### config.mk
export PLATFORM = asap7
export DESIGN_NAME = dmem_access_ctrl_flat
export DESIGN_NICKNAME = d
export VERILOG_FILES = /design/src/rtl/dmem_access_ctrl_pkg.sv /design/src/rtl/dmem_access_ctrl_if.sv /design/src/rtl/dmem_access_ctrl_req_timer.sv /design/src/rtl/dmem_access_ctrl.sv /design/src/flat_wrapper.sv
export SDC_FILE = /design/constraint.sdc
export NUM_CORES = 1
export LEC_CHECK = 0
export ABC_AREA = 1
export BUFFER_PORTS_ARGS = -buffer_cell BUFx2_ASAP7_75t_R
export CAP_MARGIN = 10
export CORE_ASPECT_RATIO = 0.5
export CORE_MARGIN = 1
export CORE_UTILIZATION = 46
export CORNER = WC
export DETAILED_ROUTE_END_ITERATION = 10
export PLACE_DENSITY_LB_ADDON = 0.08
export SETUP_SLACK_MARGIN = 10.0
export SYNTH_ARGS = -nofsm -noshare
export SYNTH_HDL_FRONTEND = slang
export SYNTH_SLANG_ARGS = --single-unit
### constraint.sdc
# times in ps, capacitances in fF
create_clock -name clk_i -period 350 [get_ports clk_i]
set_input_delay 35 -clock clk_i [delete_from_list [all_inputs] [get_ports clk_i]]
set_output_delay 35 -clock clk_i [all_outputs]
set_load 2 [all_outputs]
### src/rtl/dmem_access_ctrl_pkg.sv
// Shared constants and state encoding for the MEM-stage data memory sequencer.
package dmem_access_ctrl_pkg;

  localparam int unsigned DMEM_ADDR_W = 32;
  localparam int unsigned DMEM_DATA_W = 32;

  typedef enum logic [1:0] {
    IDLE = 2'd0,
    REQ  = 2'd1,
    DONE = 2'd2,
    ERR  = 2'd3
  } dmemState_t;

endpackage : dmem_access_ctrl_pkg

### src/rtl/dmem_access_ctrl_if.sv
// Request/acknowledge bus between the MEM-stage sequencer and data memory.
interface dmem_access_ctrl_if
  import dmem_access_ctrl_pkg::*;
#(
  parameter int unsigned ADDR_W = DMEM_ADDR_W,
  parameter int unsigned DATA_W = DMEM_DATA_W
);

  logic              mem_req_o;
  logic              mem_we_o;
  logic [ADDR_W-1:0] mem_addr_o;
  logic [DATA_W-1:0] mem_wdata_o;
  logic              mem_ack_i;
  logic [DATA_W-1:0] mem_rdata_i;

  modport master (
    output mem_req_o, mem_we_o, mem_addr_o, mem_wdata_o,
    input  mem_ack_i, mem_rdata_i
  );

  modport slave (
    input  mem_req_o, mem_we_o, mem_addr_o, mem_wdata_o,
    output mem_ack_i, mem_rdata_i
  );

endinterface : dmem_access_ctrl_if

### src/rtl/dmem_access_ctrl_req_timer.sv
// Saturating cycle counter measuring how long a request has waited for ack.
module dmem_access_ctrl_req_timer #(
  parameter int unsigned TIMEOUT = 64
) (
  input  logic clk_i,
  input  logic rst_i,
  input  logic clear,
  input  logic enable,
  output logic expire
);

  localparam int unsigned CNT_W = $clog2(TIMEOUT) + 1;
  localparam logic [CNT_W-1:0] LAST_CNT = CNT_W'(TIMEOUT - 1);
  localparam logic [CNT_W-1:0] MAX_CNT  = {CNT_W{1'b1}};

  logic [CNT_W-1:0] count;

  // Count waiting cycles; hold at all-ones instead of wrapping.
  always_ff @(posedge clk_i) begin
    if (rst_i || clear) begin
      count <= '0;
    end else if (enable && (count != MAX_CNT)) begin
      count <= count + CNT_W'(1);
    end
  end

  // Expire on the last permitted waiting cycle.
  assign expire = (count >= LAST_CNT);

endmodule : dmem_access_ctrl_req_timer

### src/rtl/dmem_access_ctrl.sv
// MEM-stage sequencer: one registered request per load/store, pipeline held until ack.
module dmem_access_ctrl
  import dmem_access_ctrl_pkg::*;
#(
  parameter int unsigned ADDR_W  = DMEM_ADDR_W,
  parameter int unsigned DATA_W  = DMEM_DATA_W,
  parameter int unsigned TIMEOUT = 64
) (
  input  logic              clk_i,
  input  logic              rst_i,
  input  logic              MemRead_i,
  input  logic              MemWrite_i,
  input  logic [ADDR_W-1:0] addr_i,
  input  logic [DATA_W-1:0] wdata_i,
  dmem_access_ctrl_if.master memBus,
  output logic [DATA_W-1:0] rdata_o,
  output logic              stall_o,
  output logic              err_o
);

  dmemState_t        state;
  dmemState_t        stateNext;
  logic              access;
  logic              reqNext;
  logic              weNext;
  logic [ADDR_W-1:0] addrNext;
  logic [DATA_W-1:0] wdataNext;
  logic [DATA_W-1:0] rdataNext;
  logic              errNext;
  logic              timerClr;
  logic              timerEn;
  logic              timerExpire;

  assign access = MemRead_i | MemWrite_i;

  dmem_access_ctrl_req_timer #(
    .TIMEOUT (TIMEOUT)
  ) uReqTimer (
    .clk_i  (clk_i),
    .rst_i  (rst_i),
    .clear  (timerClr),
    .enable (timerEn),
    .expire (timerExpire)
  );

  // State register.
  always_ff @(posedge clk_i) begin
    if (rst_i) begin
      state <= IDLE;
    end else begin
      state <= stateNext;
    end
  end

  // Next state, next register values and the combinational stall.
  always_comb begin
    stateNext = state;
    reqNext   = memBus.mem_req_o;
    weNext    = memBus.mem_we_o;
    addrNext  = memBus.mem_addr_o;
    wdataNext = memBus.mem_wdata_o;
    rdataNext = rdata_o;
    errNext   = err_o;
    timerClr  = 1'b0;
    timerEn   = 1'b0;
    stall_o   = 1'b0;

    case (state)
      IDLE: begin
        stall_o = access;
        if (access) begin
          // A load+store combination is treated as a store.
          weNext    = MemWrite_i;
          addrNext  = addr_i;
          wdataNext = wdata_i;
          reqNext   = 1'b1;
          timerClr  = 1'b1;
          stateNext = REQ;
        end
      end
      REQ: begin
        stall_o = 1'b1;
        timerEn = 1'b1;
        // Ack has priority over a coincident timeout.
        if (memBus.mem_ack_i) begin
          if (!memBus.mem_we_o) begin
            rdataNext = memBus.mem_rdata_i;
          end
          reqNext   = 1'b0;
          stateNext = DONE;
        end else if (timerExpire) begin
          reqNext   = 1'b0;
          errNext   = 1'b1;
          stateNext = ERR;
        end
      end
      DONE: begin
        // Release cycle: access is still the same instruction, so never re-request here.
        stall_o   = 1'b0;
        stateNext = IDLE;
      end
      ERR: begin
        stall_o = 1'b1;
      end
    endcase
  end

  // Registered bus and pipeline outputs; they only move on state transitions.
  always_ff @(posedge clk_i) begin
    if (rst_i) begin
      memBus.mem_req_o   <= 1'b0;
      memBus.mem_we_o    <= 1'b0;
      memBus.mem_addr_o  <= '0;
      memBus.mem_wdata_o <= '0;
      rdata_o            <= '0;
      err_o              <= 1'b0;
    end else begin
      memBus.mem_req_o   <= reqNext;
      memBus.mem_we_o    <= weNext;
      memBus.mem_addr_o  <= addrNext;
      memBus.mem_wdata_o <= wdataNext;
      rdata_o            <= rdataNext;
      err_o              <= errNext;
    end
  end

endmodule : dmem_access_ctrl

### src/flat_wrapper.sv
// flat-port wrapper written by rule: the top's interface ports become plain ports
module dmem_access_ctrl_flat import dmem_access_ctrl_pkg::*;
#(
  parameter int unsigned ADDR_W  = DMEM_ADDR_W,
  parameter int unsigned DATA_W  = DMEM_DATA_W,
  parameter int unsigned TIMEOUT = 64
)
  (clk_i, rst_i, MemRead_i, MemWrite_i, addr_i, wdata_i, rdata_o, stall_o, err_o, memBus_mem_req_o, memBus_mem_we_o, memBus_mem_addr_o, memBus_mem_wdata_o, memBus_mem_ack_i, memBus_mem_rdata_i);
  dmem_access_ctrl_if #(.ADDR_W(ADDR_W), .DATA_W(DATA_W)) memBus_i ();
  input  logic clk_i;
  input  logic rst_i;
  input  logic MemRead_i;
  input  logic MemWrite_i;
  input  logic [ADDR_W-1:0] addr_i;
  input  logic [DATA_W-1:0] wdata_i;
  output logic [DATA_W-1:0] rdata_o;
  output logic stall_o;
  output logic err_o;
  output wire logic [$bits(memBus_i.mem_req_o)-1:0] memBus_mem_req_o;
  output wire logic [$bits(memBus_i.mem_we_o)-1:0] memBus_mem_we_o;
  output wire logic [$bits(memBus_i.mem_addr_o)-1:0] memBus_mem_addr_o;
  output wire logic [$bits(memBus_i.mem_wdata_o)-1:0] memBus_mem_wdata_o;
  input wire logic [$bits(memBus_i.mem_ack_i)-1:0] memBus_mem_ack_i;
  input wire logic [$bits(memBus_i.mem_rdata_i)-1:0] memBus_mem_rdata_i;
  assign memBus_mem_req_o = memBus_i.mem_req_o;
  assign memBus_mem_we_o = memBus_i.mem_we_o;
  assign memBus_mem_addr_o = memBus_i.mem_addr_o;
  assign memBus_mem_wdata_o = memBus_i.mem_wdata_o;
  assign memBus_i.mem_ack_i = memBus_mem_ack_i;
  assign memBus_i.mem_rdata_i = memBus_mem_rdata_i;
  dmem_access_ctrl #(.ADDR_W(ADDR_W), .DATA_W(DATA_W), .TIMEOUT(TIMEOUT)) u_core (.clk_i(clk_i), .rst_i(rst_i), .MemRead_i(MemRead_i), .MemWrite_i(MemWrite_i), .addr_i(addr_i), .wdata_i(wdata_i), .memBus(memBus_i), .rdata_o(rdata_o), .stall_o(stall_o), .err_o(err_o));
endmodule
# After elaboration in Yosys (flattened, before gate mapping)

Index checks and enable logic that the tools add are counted.

Register bits after elaboration: 108
Input port bits: 101
Output and inout port bits: 100
Logic and storage cells: 42

Add/subtract/negate cells: 1
$lt $le $gt $ge: 1
Eq/ne operators: 6
Multiplexer cells: 12
Bitwise logic cells: 3
Reduce and logical (&&, ||, !) cells: 11

Operators with widths:

| cell                  | count |
|---|---|
| $reduce_and A3 Y1     | 4 |
| $add A7 B1 Y7 const B | 1 |
| $ge A7 B6 Y1 const B  | 1 |
| $ne A7 B7 Y1 const B  | 1 |
| $mux W1               | 6 |
| $mux W2               | 3 |
| $pmux W2 S3           | 1 |
| $eq A2 B2 Y1 const B  | 2 |
| $ne A3 B2 Y1 const B  | 1 |
| $pmux W1 S3           | 1 |
| $reduce_bool A3 Y1    | 1 |
| $eq A2 B1 Y1 const B  | 1 |
| $logic_not A2 Y1      | 1 |
| $ne A2 B1 Y1 const B  | 1 |
| $not A1 Y1            | 2 |
| $pmux W1 S2           | 1 |
| $reduce_and A2 Y1     | 1 |
| $reduce_bool A2 Y1    | 1 |
| $reduce_or A2 Y1      | 1 |
| $logic_and A1 B1 Y1   | 1 |
| $logic_or A1 B1 Y1    | 1 |
| $or A1 B1 Y1          | 1 |

# Depth between registers and ports, before layout

Gate-level depths: netlist (run 1).

Word-level depth: 4
Gate-level depth with buffers: 7
Depth with buffers taken out: 7

# Modules after synthesis

Synthesis (run 1) repeated with hierarchy kept, for this count alone.

Cell total of the unflattened synthesis: 531
Area, all modules: 70.582 sq um

By module, submodules not included:

| module                     | times used | cells each | area each (sq um) | seq. area each (sq um) |
|---|---|---|---|---|
| dmem_access_ctrl           | 1          | 485        | 64.502            | 29.452 |
| dmem_access_ctrl_req_timer | 1          | 46         | 6.080             | 2.041 |

# Worst setup path after synthesis (run 1)

No wires, ideal clock.

Kind: flip-flop to flip-flop
Start point: register u_core.state[0]
End point: register u_core.memBus.mem_addr_o[25] (netlist name)
Setup time: 28.3 ps
Data arrival time: 315.3 ps
Data required time: 321.7 ps
Setup slack: 6.4 ps
Cell stages (with the launch flop): 7
Path buffers: 2
Period minus slack after synthesis: 343.6 ps
Cells stage by stage: DFFHQNx1 NAND2x2 NOR2x2 INVx2 BUFx3 BUFx2 OA21x2

Word-level cells in the longest chain between the ends: 2

Ends and longest elaborated chain:

| what                               | RTL line               | RTL |
|---|---|---|
| from (decl)                        | dmem_access_ctrl.sv:21 | `dmemState_t state;` |
| from (signal assigned)             | dmem_access_ctrl.sv:51 | `state <= stateNext;` |
| $logic_not A2 Y1                   | dmem_access_ctrl.sv:68 | `case (state)` |
| $reduce_and A2 Y1 (no source line) | --                     |  |

Every way passes these cells.
A chain may end at the register's enable or synchronous reset.

# Final worst setup path (run 1)

Start point: register u_core.state[0]
End point: register u_core.rdata_o[2]

Word-level cells in the longest chain between the ends: 2

Ends and longest elaborated chain:

| what                               | RTL line                | RTL |
|---|---|---|
| $eq A2 B1 Y1                       | dmem_access_ctrl.sv:68  |  |
| $reduce_and A3 Y1 (no source line) | --                      |  |
| to (signal assigned)               | dmem_access_ctrl.sv:122 | `rdata_o <= rdataNext;` |
| to (decl)                          | dmem_access_ctrl.sv:16  | `output logic [DATA_W-1:0] rdata_o,` |

Every way passes these cells.

==> key figures, run 1 <==
Setup path
  – CP endpoint kind: flop
  – Crit path cell chain: BUFx3 -> INVx4 -> NAND2x2 -> OR3x1 -> BUFx5 -> OAI21x1 -> AOI21x1
  – Highest-delay cell along the critical path: DFFHQNx1
  – Worst Path Required: 425 ps
  – Worst reg2reg path depth: 7
  – Worst Setup EP: u_core.rdata_o[2]
  – CP startpoint: u_core.state[0]
  – Crit-path max cell delay: 101 ps
  – CP arrival: 429 ps
  – Crit Path Class: flop to flop
  – R2R Setup Slk: -4 ps
  – Critical R2R Launch: u_core.state[0]
  – Worst r2r dst: u_core.rdata_o[2]
  – CP Launch Type: flop
  – Crit path max fanout: 21

Min path
  – HP Class: input port to flop

STA
  – Slew Limit Fails: 0
  – Fin. Hold Viols: 0
  – Setup TNS: -34.4 ps
  – Setup WS post-layout: -4.22 ps
  – Final setup viols: 16
  – Fmax: 2820 MHz
  – Final Cycle Share: 101%
  – Max-slew headroom: 71.7%
  – Worst slew pin tran: 90.5 ps
  – RSZ-0062 raised after global routing: true
  – Min Tclk post-route: 354 ps
  – Clk_skew: 6.68 ps

Synth
  – Syn nets: 603
  – Register area share after synthesis: 47.1%
  – Warnings, synthesis: 1
  – Flops & latches, synth: 108
  – Post-Syn Area per Cell: 0.133 sq um
  – Gate Count Post-Synth: 502
  – Library cells used by synthesis: 24
  – Synth Cell Area: 66.9 sq um

Power
  – Pwr Total: 0.753 mW
  – P_leak: 1300 nW
  – PwrDens: 7470 nW/um^2
  – IR drop worst, VDD: 0.00237 V

Layout
  – Share of cells above drive strength 1: 65.0%
  – Final Net Count: 1020
  – # diodes: 0
  – Layout area overhead: 50.7%
  – Filler cell count: 684
  – Most frequent cells in the layout: BUFx2, OA21x2, INVx1, DFFHQNx1, AOI21x1
  – Finished Layout Cells: 986
  – Design area: 101 sq um
  – Commonest non-fill, non-tap cell in the layout: BUFx2

Floorplan
  – Row count: 31
  – Die area: 201 sq um
  – Horiz. Die Dim: 19.1 um
  – DIE HEIGHT: 10.5 um
  – Starting Density: 47.0%
  – Core area: 142 sq um
  – Ports: 201

Drt
  – First DRT Iteration DRCs: 92
  – DRC viols: 0
  – Post-DRT Antenna Nets: 0
  – DR vias: 5862
  – Number of vias per cell: 5.95
  – DRT Pass-1 Iters: 2
  – Avg WL per Cell: 1.58 um
  – Final WL: 1.55 mm

Clocking
  – Clk buf depth: 2
  – CTS tree: built
  – Root buffer cell: BUFx4
  – CTS H-tree lvls: 3
  – Worst-Skew Late Latency: 98 ps
  – Clk sink count: 108
  – Clk slew on worst S/H paths: 48 ps
  – CTS Buf Count: 9

Outcome
  – Status: finished with violations
  – Violated checks: setup timing

Placement
  – Placed Cells: 760
  – Area after DPL: 82.5 sq um
  – Hpwl dp: 1.07 mm
  – Port buffer count: 200
  – Gpl congestion: 0.556

GRT
  – Gr ovfl total: 0
  – Total GRT Usage: 9.47%
  – First-pass GRT wire length: 2.46 mm
  – Vias in the first global route: 5559
  – Largest net degree at the start of global routing: 32

Flow run
  – Max_cap viols: 0
worst max-delay path, delay by kind of cell (launching register included):
family / cells / cell delay, ps
buffers and inverters: 3 / 118
AND/OR/NAND/NOR: 2 / 54
AO/OA/AOI/OAI: 2 / 50
flip-flops: 1 / 101
synthesized netlist by cell type:
library cell	number	share of area [%]
BUFx6f	5	1.1
NAND2x2	2	0.44
BUFx12f	3	1.2
BUFx10	3	0.92
OR3x1	2	0.26
OAI21x1	37	6.5
AOI21x1	39	6.8
OA211x2	1	0.17
XOR2x2	3	0.72
BUFx3	10	1.3
OA21x2	130	20
NOR2x2	2	0.44
INVx2	3	0.26
AOI211x1	1	0.26
AND3x1	1	0.13
NAND2x1	16	2.1
NOR2x1	9	1.2
AND2x2	3	0.39
DFFHQNx1	108	47
INVx1	109	7.1
AO32x1	1	0.17
BUFx2	12	1.3
NOR3x1	1	0.24
INVx4	1	0.13
area by class of cell:
type	instances	area (sq um)	area share (%)
multi-input cells	248	26.5	26.3
well taps	62	1.81	1.79
flip-flops and latches	108	31.5	31.2
clock inverters	6	0.773	0.767
repair buffers	439	34.0	33.8
inverters	113	5.09	5.05
clock buffers	10	1.04	1.03
flip-flops by register name, indices dropped and copies added (netlist names):
signal	count
u_core.rdata_o	32
u_core.memBus.mem_addr_o	32
u_core.uReqTimer.count	7
u_core.memBus.mem_wdata_o	32
u_core.memBus.mem_we_o	1
u_core.memBus.mem_req_o	1
u_core.state	2
u_core.err_o	1
worst min path at each step:
stage | startpoint | to | slack (ps) | cells after the start
floorplan | rst_i | u_core.memBus.mem_req_o | 26 | 1
CTS | wdata_i[20] | u_core.memBus.mem_wdata_o[20] | -35 | 2
global placement | memBus_mem_rdata_i[24] | u_core.rdata_o[24] | 74 | 3
global route | rst_i | u_core.rdata_o[0] | 2 | 4
detailed placement | memBus_mem_rdata_i[25] | u_core.rdata_o[25] | 74 | 3
finish | rst_i | u_core.rdata_o[0] | 8 | 4
power by group:
part	internal, mW	switching, mW	total (mW)	leakage (nW)
Sequential	0.335	0.0125	0.348	298
Clock	0.0491	0.101	0.150	26.1
Combinational	0.138	0.116	0.256	976
repair_timing:
| item | CTS | global route |
|---|---|---|
| pin swaps | 2 | 7 |
| hold endpoints to repair | 99 | 20 |
| resized for setup | 17 | 3 |
| setup endpoints to repair | 42 | 68 |
| gates cloned | 1 | 0 |
| hold buffers | 158 | 38 |
| setup buffers | 6 | 7 |
kinds of logic after synthesis:
group,synth area share [%]
compound gates,33.7
xor+xnor,0.719
buf+inv,13.3
flops,47.1
simple gates,5.17
routing by layer:
metal	vias up	share of wire, %	global-route usage [%]	routed length [um]
M7	-	0	0	0
M1	2414	-	-	-
M4	114	12	5.26	185
M2	2971	37	19.6	569
M3	363	46	18.2	718
M5	0	5.2	3.56	80
M6	0	0	0	0
metrics by stage:
step	hold WS [ps]	util (%)	setup WS, ps
global placement	73.5	58.0	14.9
CTS	-35.5	68.3	-4.10
finish	8.39	70.8	-4.22
global route	1.93	70.8	-18.2
floorplan	26.3	-	12.5
detailed placement	74.4	58.0	9.05
Note: power is estimated with default switching activity, not from simulation.
==> run 2, diff against run 1 <==
--- a/config.mk
+++ b/config.mk
@@ -17,4 +17,6 @@
 export SETUP_SLACK_MARGIN = 10.0
 export SYNTH_ARGS = -nofsm -noshare
 export SYNTH_HDL_FRONTEND = slang
+export SYNTH_HIERARCHICAL = 1
+export SYNTH_MINIMUM_KEEP_SIZE = 0
 export SYNTH_SLANG_ARGS = --single-unit
==> run 2 against run 1 <==
Compared with the run above: final cell count increased by 2.8%; largest cell class unchanged; clock-buffer cell count increased by 1; combinational power decreased by 6%; clock power about the same; the flow now finishes without violations; critical endpoint is now u_core/rdata_o[4]; worst setup slack improved by 6.9 ps; register-to-register slack improved by 7 ps.
==> key figures, run 2 <==
Setup path
  – CP arrival: 423 ps (-6 ps)
  – R2R Setup Slk: 3 ps (+7 ps)
  – Worst Path Required: 426 ps (about the same)
  – Crit path cell chain: BUFx2 -> BUFx2 -> NOR3x2 -> BUFx12f -> OAI21x1 -> AOI21x1
  – CP endpoint kind: flop
  – CP dominant cell by count: BUFx2
  – Crit-path max cell delay: 92 ps (-9 ps)
  – Crit Path Class: flop to flop
  – Highest-delay cell along the critical path: DFFHQNx1
  – CP Buf/Inv Count: 3 (unchanged)
  – Crit path max fanout: 22 (+4.8%)
  – CP Launch Type: flop
  – CP top delay family: buffers and inverters

Clocking
  – Clk sink count: 108 (unchanged)
  – CTS H-tree lvls: 3 (unchanged)
  – Worst-Skew Late Latency: 98 ps (about the same)
  – CTS tree: built
  – Root buffer cell: BUFx4
  – CTS Buf Count: 9 (unchanged)
  – Clk slew on worst S/H paths: 49 ps (about the same)
  – Clk buf depth: 2 (unchanged)

Floorplan
  – Row count: 32 (+3.2%)
  – Horiz. Die Dim: 19.5 um (+2.4%)
  – Core area: 151 sq um (+5.8%)
  – Starting Density: 46.8% (-0.14 points)
  – DIE HEIGHT: 10.8 um (+2.2%)
  – Ports: 201 (unchanged)
  – Die area: 210 sq um (+4.7%)

STA
  – Fmax: 2880 MHz (+2.0%)
  – Max-slew headroom: 67.2% (-4.5 points)
  – Final Cycle Share: 99.2% (-2.0 points)
  – Min Tclk post-route: 347 ps (-6.91 ps)
  – Worst slew pin tran: 105 ps (+14.4 ps)
  – Slew Limit Fails: 0 (unchanged)
  – Clk_skew: 8.95 ps (+2.26 ps)
  – Fin. Hold Viols: 0 (unchanged)
  – RSZ-0062 raised after global routing: true
  – Final setup viols: 0 (-16)

Min path
  – HP Class: input port to flop

Power
  – IR drop worst, VDD: 0.00244 V (+3.0%)
  – PwrDens: 7080 nW/um^2 (-5.2%)
  – Pwr Total: 0.742 mW (-1.5%)
  – P_leak: 1270 nW (-2.2%)

GRT
  – Total GRT Usage: 8.65% (-0.82 points)
  – First-pass GRT wire length: 2.39 mm (-3.0%)
  – Gr ovfl total: 0 (unchanged)
  – Vias in the first global route: 5558 (-0.018%)
  – Largest net degree at the start of global routing: 32 (unchanged)

Synth
  – Area leader, netlist: DFFHQNx1
  – Post-Syn Area per Cell: 0.133 sq um (-0.23%)
  – Flops & latches, synth: 108 (unchanged)
  – Gate Count Post-Synth: 531 (+5.8%)
  – Library cells used by synthesis: 28 (+17%)
  – Synth Cell Area: 70.6 sq um (+5.5%)
  – Warnings, synthesis: 34 (+33)
  – Most numerous cell in the Yosys netlist: INVx1
  – Syn nets: 632 (+4.8%)
  – Top cell type's share of synthesized area: 44.6% (-2.5 points)
  – Most frequent cells after synthesis: INVx1, DFFHQNx1, AOI21x1
  – Register area share after synthesis: 44.6% (-2.5 points)
  – Synth top area cells: DFFHQNx1, AOI21x1, OAI21x1
  – Post-synth ARST share: 0% (unchanged)
  – Top_reg_cell synth: DFFHQNx1

Placement
  – Port buffer count: 200 (unchanged)
  – Placed Cells: 789 (+3.8%)
  – Gpl congestion: 0.544 (-2.0%)
  – Hpwl dp: 1.08 mm (+0.89%)

Drt
  – DRC viols: 0 (unchanged)
  – First DRT Iteration DRCs: 73 (-21%)
  – DRT Pass-1 Iters: 2 (unchanged)
  – Avg WL per Cell: 1.52 um (-3.5%)
  – Final WL: 1.54 mm (-0.77%)
  – Post-DRT Antenna Nets: 0 (unchanged)
  – DR vias: 5798 (-1.1%)
  – Number of vias per cell: 5.72 (-3.8%)

Layout
  – Final Net Count: 1046 (+2.5%)
  – Layout area overhead: 48.4%
  – Share of cells above drive strength 1: 49.7% (-15 points)
  – Largest registers: u_core/memBus.mem_addr_o x32, u_core/memBus.mem_wdata_o x32, u_core/rdata_o x32
  – Finished Layout Cells: 1014 (+2.8%)
  – Commonest non-fill, non-tap cell in the layout: BUFx2
  – Filler cell count: 785 (+15%)
  – # diodes: 0 (unchanged)
  – Most frequent cells in the layout: BUFx2, INVx1, DFFHQNx1, AOI21x1, OAI21x1

Outcome
  – Status: completed

Flow run
  – Max_cap viols: 0 (unchanged)
## run 2: cell types whose count changed in the layout (fill, tap and decap cells not counted), moves of 5 or more
cell / previous run / this run
AOI21x1: 39 / 102
BUFx12f: 5 / 10
INVx1: 109 / 141
NAND2x1: 15 / 10
OA21x2: 130 / 2
OAI21x1: 37 / 101
## run 2: final cells by class
class	instances	area, sq um	share of cell area (%)
multi-input combinational	244	28.4	27.1
clock inverter	5	0.729	0.696
clock buffer	11	1.06	1.02
sequential	108	31.5	30.1
tap	64	1.87	1.78
timing repair inverter	1	0.0875	0.0835
inverter	146	6.60	6.31
timing repair buffer	435	34.5	33.0
## run 2: layer usage
layer | track usage, % | vias to the layer above | routed length (um)
M3 | 17.5 | 283 | 724
M1 | - | 2467 | -
M4 | 3.79 | 128 | 133
M2 | 18.1 | 2920 | 587
M6 | 0 | 0 | 0
M5 | 2.92 | 0 | 95
M7 | 0 | - | 0
## run 2: final timing paths
check,cells past startpoint,to,startpoint
hold reg to reg,1,u_core/memBus.mem_addr_o[11],u_core/memBus.mem_addr_o[11]
setup reg to reg,6,u_core/rdata_o[4],u_core/state[0]
setup / recovery,6,u_core/rdata_o[4],u_core/state[0]
hold / removal,4,u_core/memBus.mem_req_o,rst_i
## run 2: metrics by stage
step | setup TNS (ps) | hold WS (ps) | utilization, % | setup slack [ps] | area [sq um]
CTS | -2.48 | -39.8 | 66.7 | -2.48 | 100
global route | -188 | 0.928 | 69.5 | -9.98 | 105
detailed placement | 0 | 69.7 | 57.0 | 9.20 | 85.8
floorplan | 0 | 26.3 | - | 27.1 | 70.6
finish | 0 | 7.48 | 69.5 | 2.69 | 105
global placement | 0 | 68.9 | 57.0 | 14.2 | 85.8
## run 2: power breakdown
part           internal, mW  switching, mW
clock                0.0495          0.100
combinational         0.114          0.126
sequential            0.332         0.0189
total                 0.496          0.245
## run 2: repair_timing
item	4_1_cts	5_1_grt
endpoints found under the hold margin	98	16
endpoints found under the setup margin	27	100
pin swaps	0	22
gates cloned	0	4
gates resized for setup	20	18
hold buffers	162	32
setup buffers	2	9
## run 2: worst reg2reg max path, stage delays in order, from the launching register on
cell and delay, ps:
DFFHQNx1 92, BUFx2 45, BUFx2 40, NOR3x2 48, BUFx12f 52, OAI21x1 27
AOI21x1 24
## run 2: logic make-up after synthesis
kind of cell           count (synthesis)  synth area share (%)
XOR/XNOR                               2                 0.454
AO/OA/AOI/OAI                        213                  35.3
flip-flops                           108                  44.6
AND/OR/NAND/NOR                       29                  4.40
buffers and inverters                179                  15.2
==> run 3, diff against run 2 <==
--- a/config.mk
+++ b/config.mk
@@ -10,7 +10,7 @@
 export CAP_MARGIN = 10
 export CORE_ASPECT_RATIO = 0.5
 export CORE_MARGIN = 1
-export CORE_UTILIZATION = 46
+export CORE_UTILIZATION = 45
 export CORNER = WC
 export DETAILED_ROUTE_END_ITERATION = 10
 export PLACE_DENSITY_LB_ADDON = 0.08
==> run 3 against run 2 <==
Compared with the run above: cell area up 2.2%; critical path type unchanged; utilization up 0.69 points; clock-buffer cell count up 1; first-iteration DRC count up 36%; register-to-register slack better by 6 ps; highest routed layer unchanged; via count up 3.6%; largest cell class unchanged; worst setup slack better by 6.4 ps; fmax up 1.9%; sequential power about the same; clock skew down 1.1 ps; die area up 1.9%; sequential cell count unchanged.
==> key figures, run 3 (synthesis results as in run 2) <==
Drt
  – DRC viols: 0 (unchanged)
  – DRT Pass-1 Iters: 3 (+1)
  – Number of vias per cell: 5.79 (+1.2%)
  – Avg WL per Cell: 1.54 um (+1.2%)
  – Post-DRT Antenna Nets: 0 (unchanged)
  – First DRT Iteration DRCs: 99 (+36%)
  – Final WL: 1.60 mm (+3.6%)
  – DR vias: 6006 (+3.6%)

STA
  – Worst slew pin tran: 97.8 ps (-7.14 ps)
  – Slew Limit Fails: 0 (unchanged)
  – Min Tclk post-route: 341 ps (-6.40 ps)
  – Fin. Hold Viols: 0 (unchanged)
  – RSZ-0062 raised after global routing: true
  – Clk_skew: 7.87 ps (-1.08 ps)
  – Final setup viols: 0 (unchanged)
  – Final Cycle Share: 97.4% (-1.8 points)
  – Fmax: 2930 MHz (+1.9%)
  – Max-slew headroom: 69.4% (+2.2 points)

Layout
  – Commonest non-fill, non-tap cell in the layout: BUFx2
  – Layout area overhead: 51.7%
  – Largest registers: u_core/memBus.mem_addr_o x32, u_core/memBus.mem_wdata_o x32, u_core/rdata_o x32
  – Final Net Count: 1070 (+2.3%)
  – Most frequent cells in the layout: BUFx2, INVx1, DFFHQNx1, AOI21x1, OAI21x1
  – Design area: 107 sq um (+2.2%)
  – Final Util: 70.2% (+0.69 points)
  – Share of cells above drive strength 1: 51.0% (+1.3 points)
  – # diodes: 0 (unchanged)

Setup path
  – Crit path max fanout: 14 (-36%)
  – Worst Path Required: 427 ps (about the same)
  – Crit Path Class: flop to flop
  – Critical R2R Launch: u_core/state[1]
  – CP startpoint: u_core/state[1]
  – CP arrival: 418 ps (-6 ps)
  – CP endpoint kind: flop
  – CP Launch Type: flop

Floorplan
  – Ports: 201 (unchanged)
  – Row count: 32 (unchanged)
  – Core area: 153 sq um (+1.2%)
  – Horiz. Die Dim: 19.7 um (+0.99%)
  – DIE HEIGHT: 10.9 um (+0.90%)
  – Starting Density: 46.3% (-0.57 points)
  – Die area: 214 sq um (+1.9%)

Power
  – P_leak: 1310 nW (+2.9%)
  – PwrDens: 7270 nW/um^2 (+2.7%)
  – IR drop worst, VDD: 0.00254 V (+4.2%)
  – Pwr Total: 0.779 mW (+5.0%)

Min path
  – Hold Crit Start: MemRead_i
  – HP Class: input port to flop

Clocking
  – Clk buf depth: 2 (unchanged)
  – CTS Buf Count: 9 (unchanged)
  – CTS H-tree lvls: 3 (unchanged)
  – CTS tree: built
  – Clk sink count: 108 (unchanged)
  – Clk slew on worst S/H paths: 47 ps (-2 ps)
  – Root buffer cell: BUFx4
  – Worst-Skew Late Latency: 97 ps (about the same)

GRT
  – M2 usage: 17.9% (-0.22 points)
  – First-pass GRT wire length: 2.51 mm (+5.0%)
  – Layer with the highest usage: M2
  – Largest net degree at the start of global routing: 30 (-6.3%)
  – Vias in the first global route: 5764 (+3.7%)
  – Routing usage on M4: 4.70% (+0.90 points)
  – Total GRT Usage: 8.80% (+0.15 points)
  – Gr ovfl total: 0 (unchanged)
  – GR Util M3: 17.1% (-0.43 points)

Placement
  – Area after DPL: 86.2 sq um (+0.37%)
  – Gpl congestion: 0.544 (about the same)
  – Port buffer count: 200 (unchanged)
  – Hpwl dp: 1.09 mm (+1.2%)

Flow run
  – Max_cap viols: 0 (unchanged)

Outcome
  – Status: completed
run 3: cell types whose count changed in the layout (fill, tap and decap cells not counted), sizes merged:
cell / change
BUF: +24
INV: -1
NOR3: +1
run 3: through the flow:
stage | hold WS, ps | instances | setup WS [ps] | setup TNS [ps]
6_report | 4.20 | 1038 | 9.09 | 0
5_1_grt | 2.70 | 1038 | -3.99 | -45.6
4_1_cts | -37.7 | 977 | 8.84 | 0
3_5_place_dp | 69.3 | 792 | 7.15 | 0
3_3_place_gp | 68.8 | 792 | 15.3 | 0
2_1_floorplan | 26.3 | 531 | 27.1 | 0
run 3: per-layer routing:
layer | wire length [um] | share of wire [%] | up-vias
M1 | - | - | 2517
M2 | 584 | 37 | 3071
M3 | 739 | 46 | 302
M4 | 170 | 11 | 116
M5 | 102 | 6.4 | 0
M6 | 0 | 0 | 0
M7 | 0 | 0 | -
run 3: repair_timing:
item                                   in CTS  in global routing
setup endpoints to repair                  40                 93
endpoints found under the hold margin      99                 15
hold buffers                              164                 30
pin swaps                                   0                 24
gates cloned                                0                  5
setup buffers                               5                 26
resized for setup                           6                 26
run 3: worst paths after layout:
path / endpoint / depth (start not counted) / slack [ps]
worst max-delay path: u_core/memBus.mem_wdata_o[28] / 7 / 9
worst min-delay path: u_core/state[0] / 4 / 4
worst max register to register: u_core/memBus.mem_wdata_o[28] / 7 / 9
worst min register to register: u_core/memBus.mem_wdata_o[30] / 1 / 77
run 3: layout make-up:
class                   count  area, sq um
well taps                  64         1.87
flip-flops and latches    108         31.5
repair buffers            458         36.2
clock buffers              12         1.55
multi-input cells         245         28.6
repair inverters            1       0.0875
inverters                 146         6.60
fillers                   798         45.5
clock inverters             4        0.656
run 3: worst max-delay path, stage by stage, from the launching register on:
cell,delay [ps]
DFFHQNx1,94
BUFx3,42
NAND2x2,23
NOR2x2,34
INVx6,32
BUFx6f,45
OAI21x1,22
AOI21x1,22
run 3: power by group:
group          internal [mW]  total, mW  switching, mW
Clock                 0.0721      0.173          0.101
Sequential             0.332      0.351         0.0187
Combinational          0.124      0.254          0.129
Total                  0.528      0.779          0.249
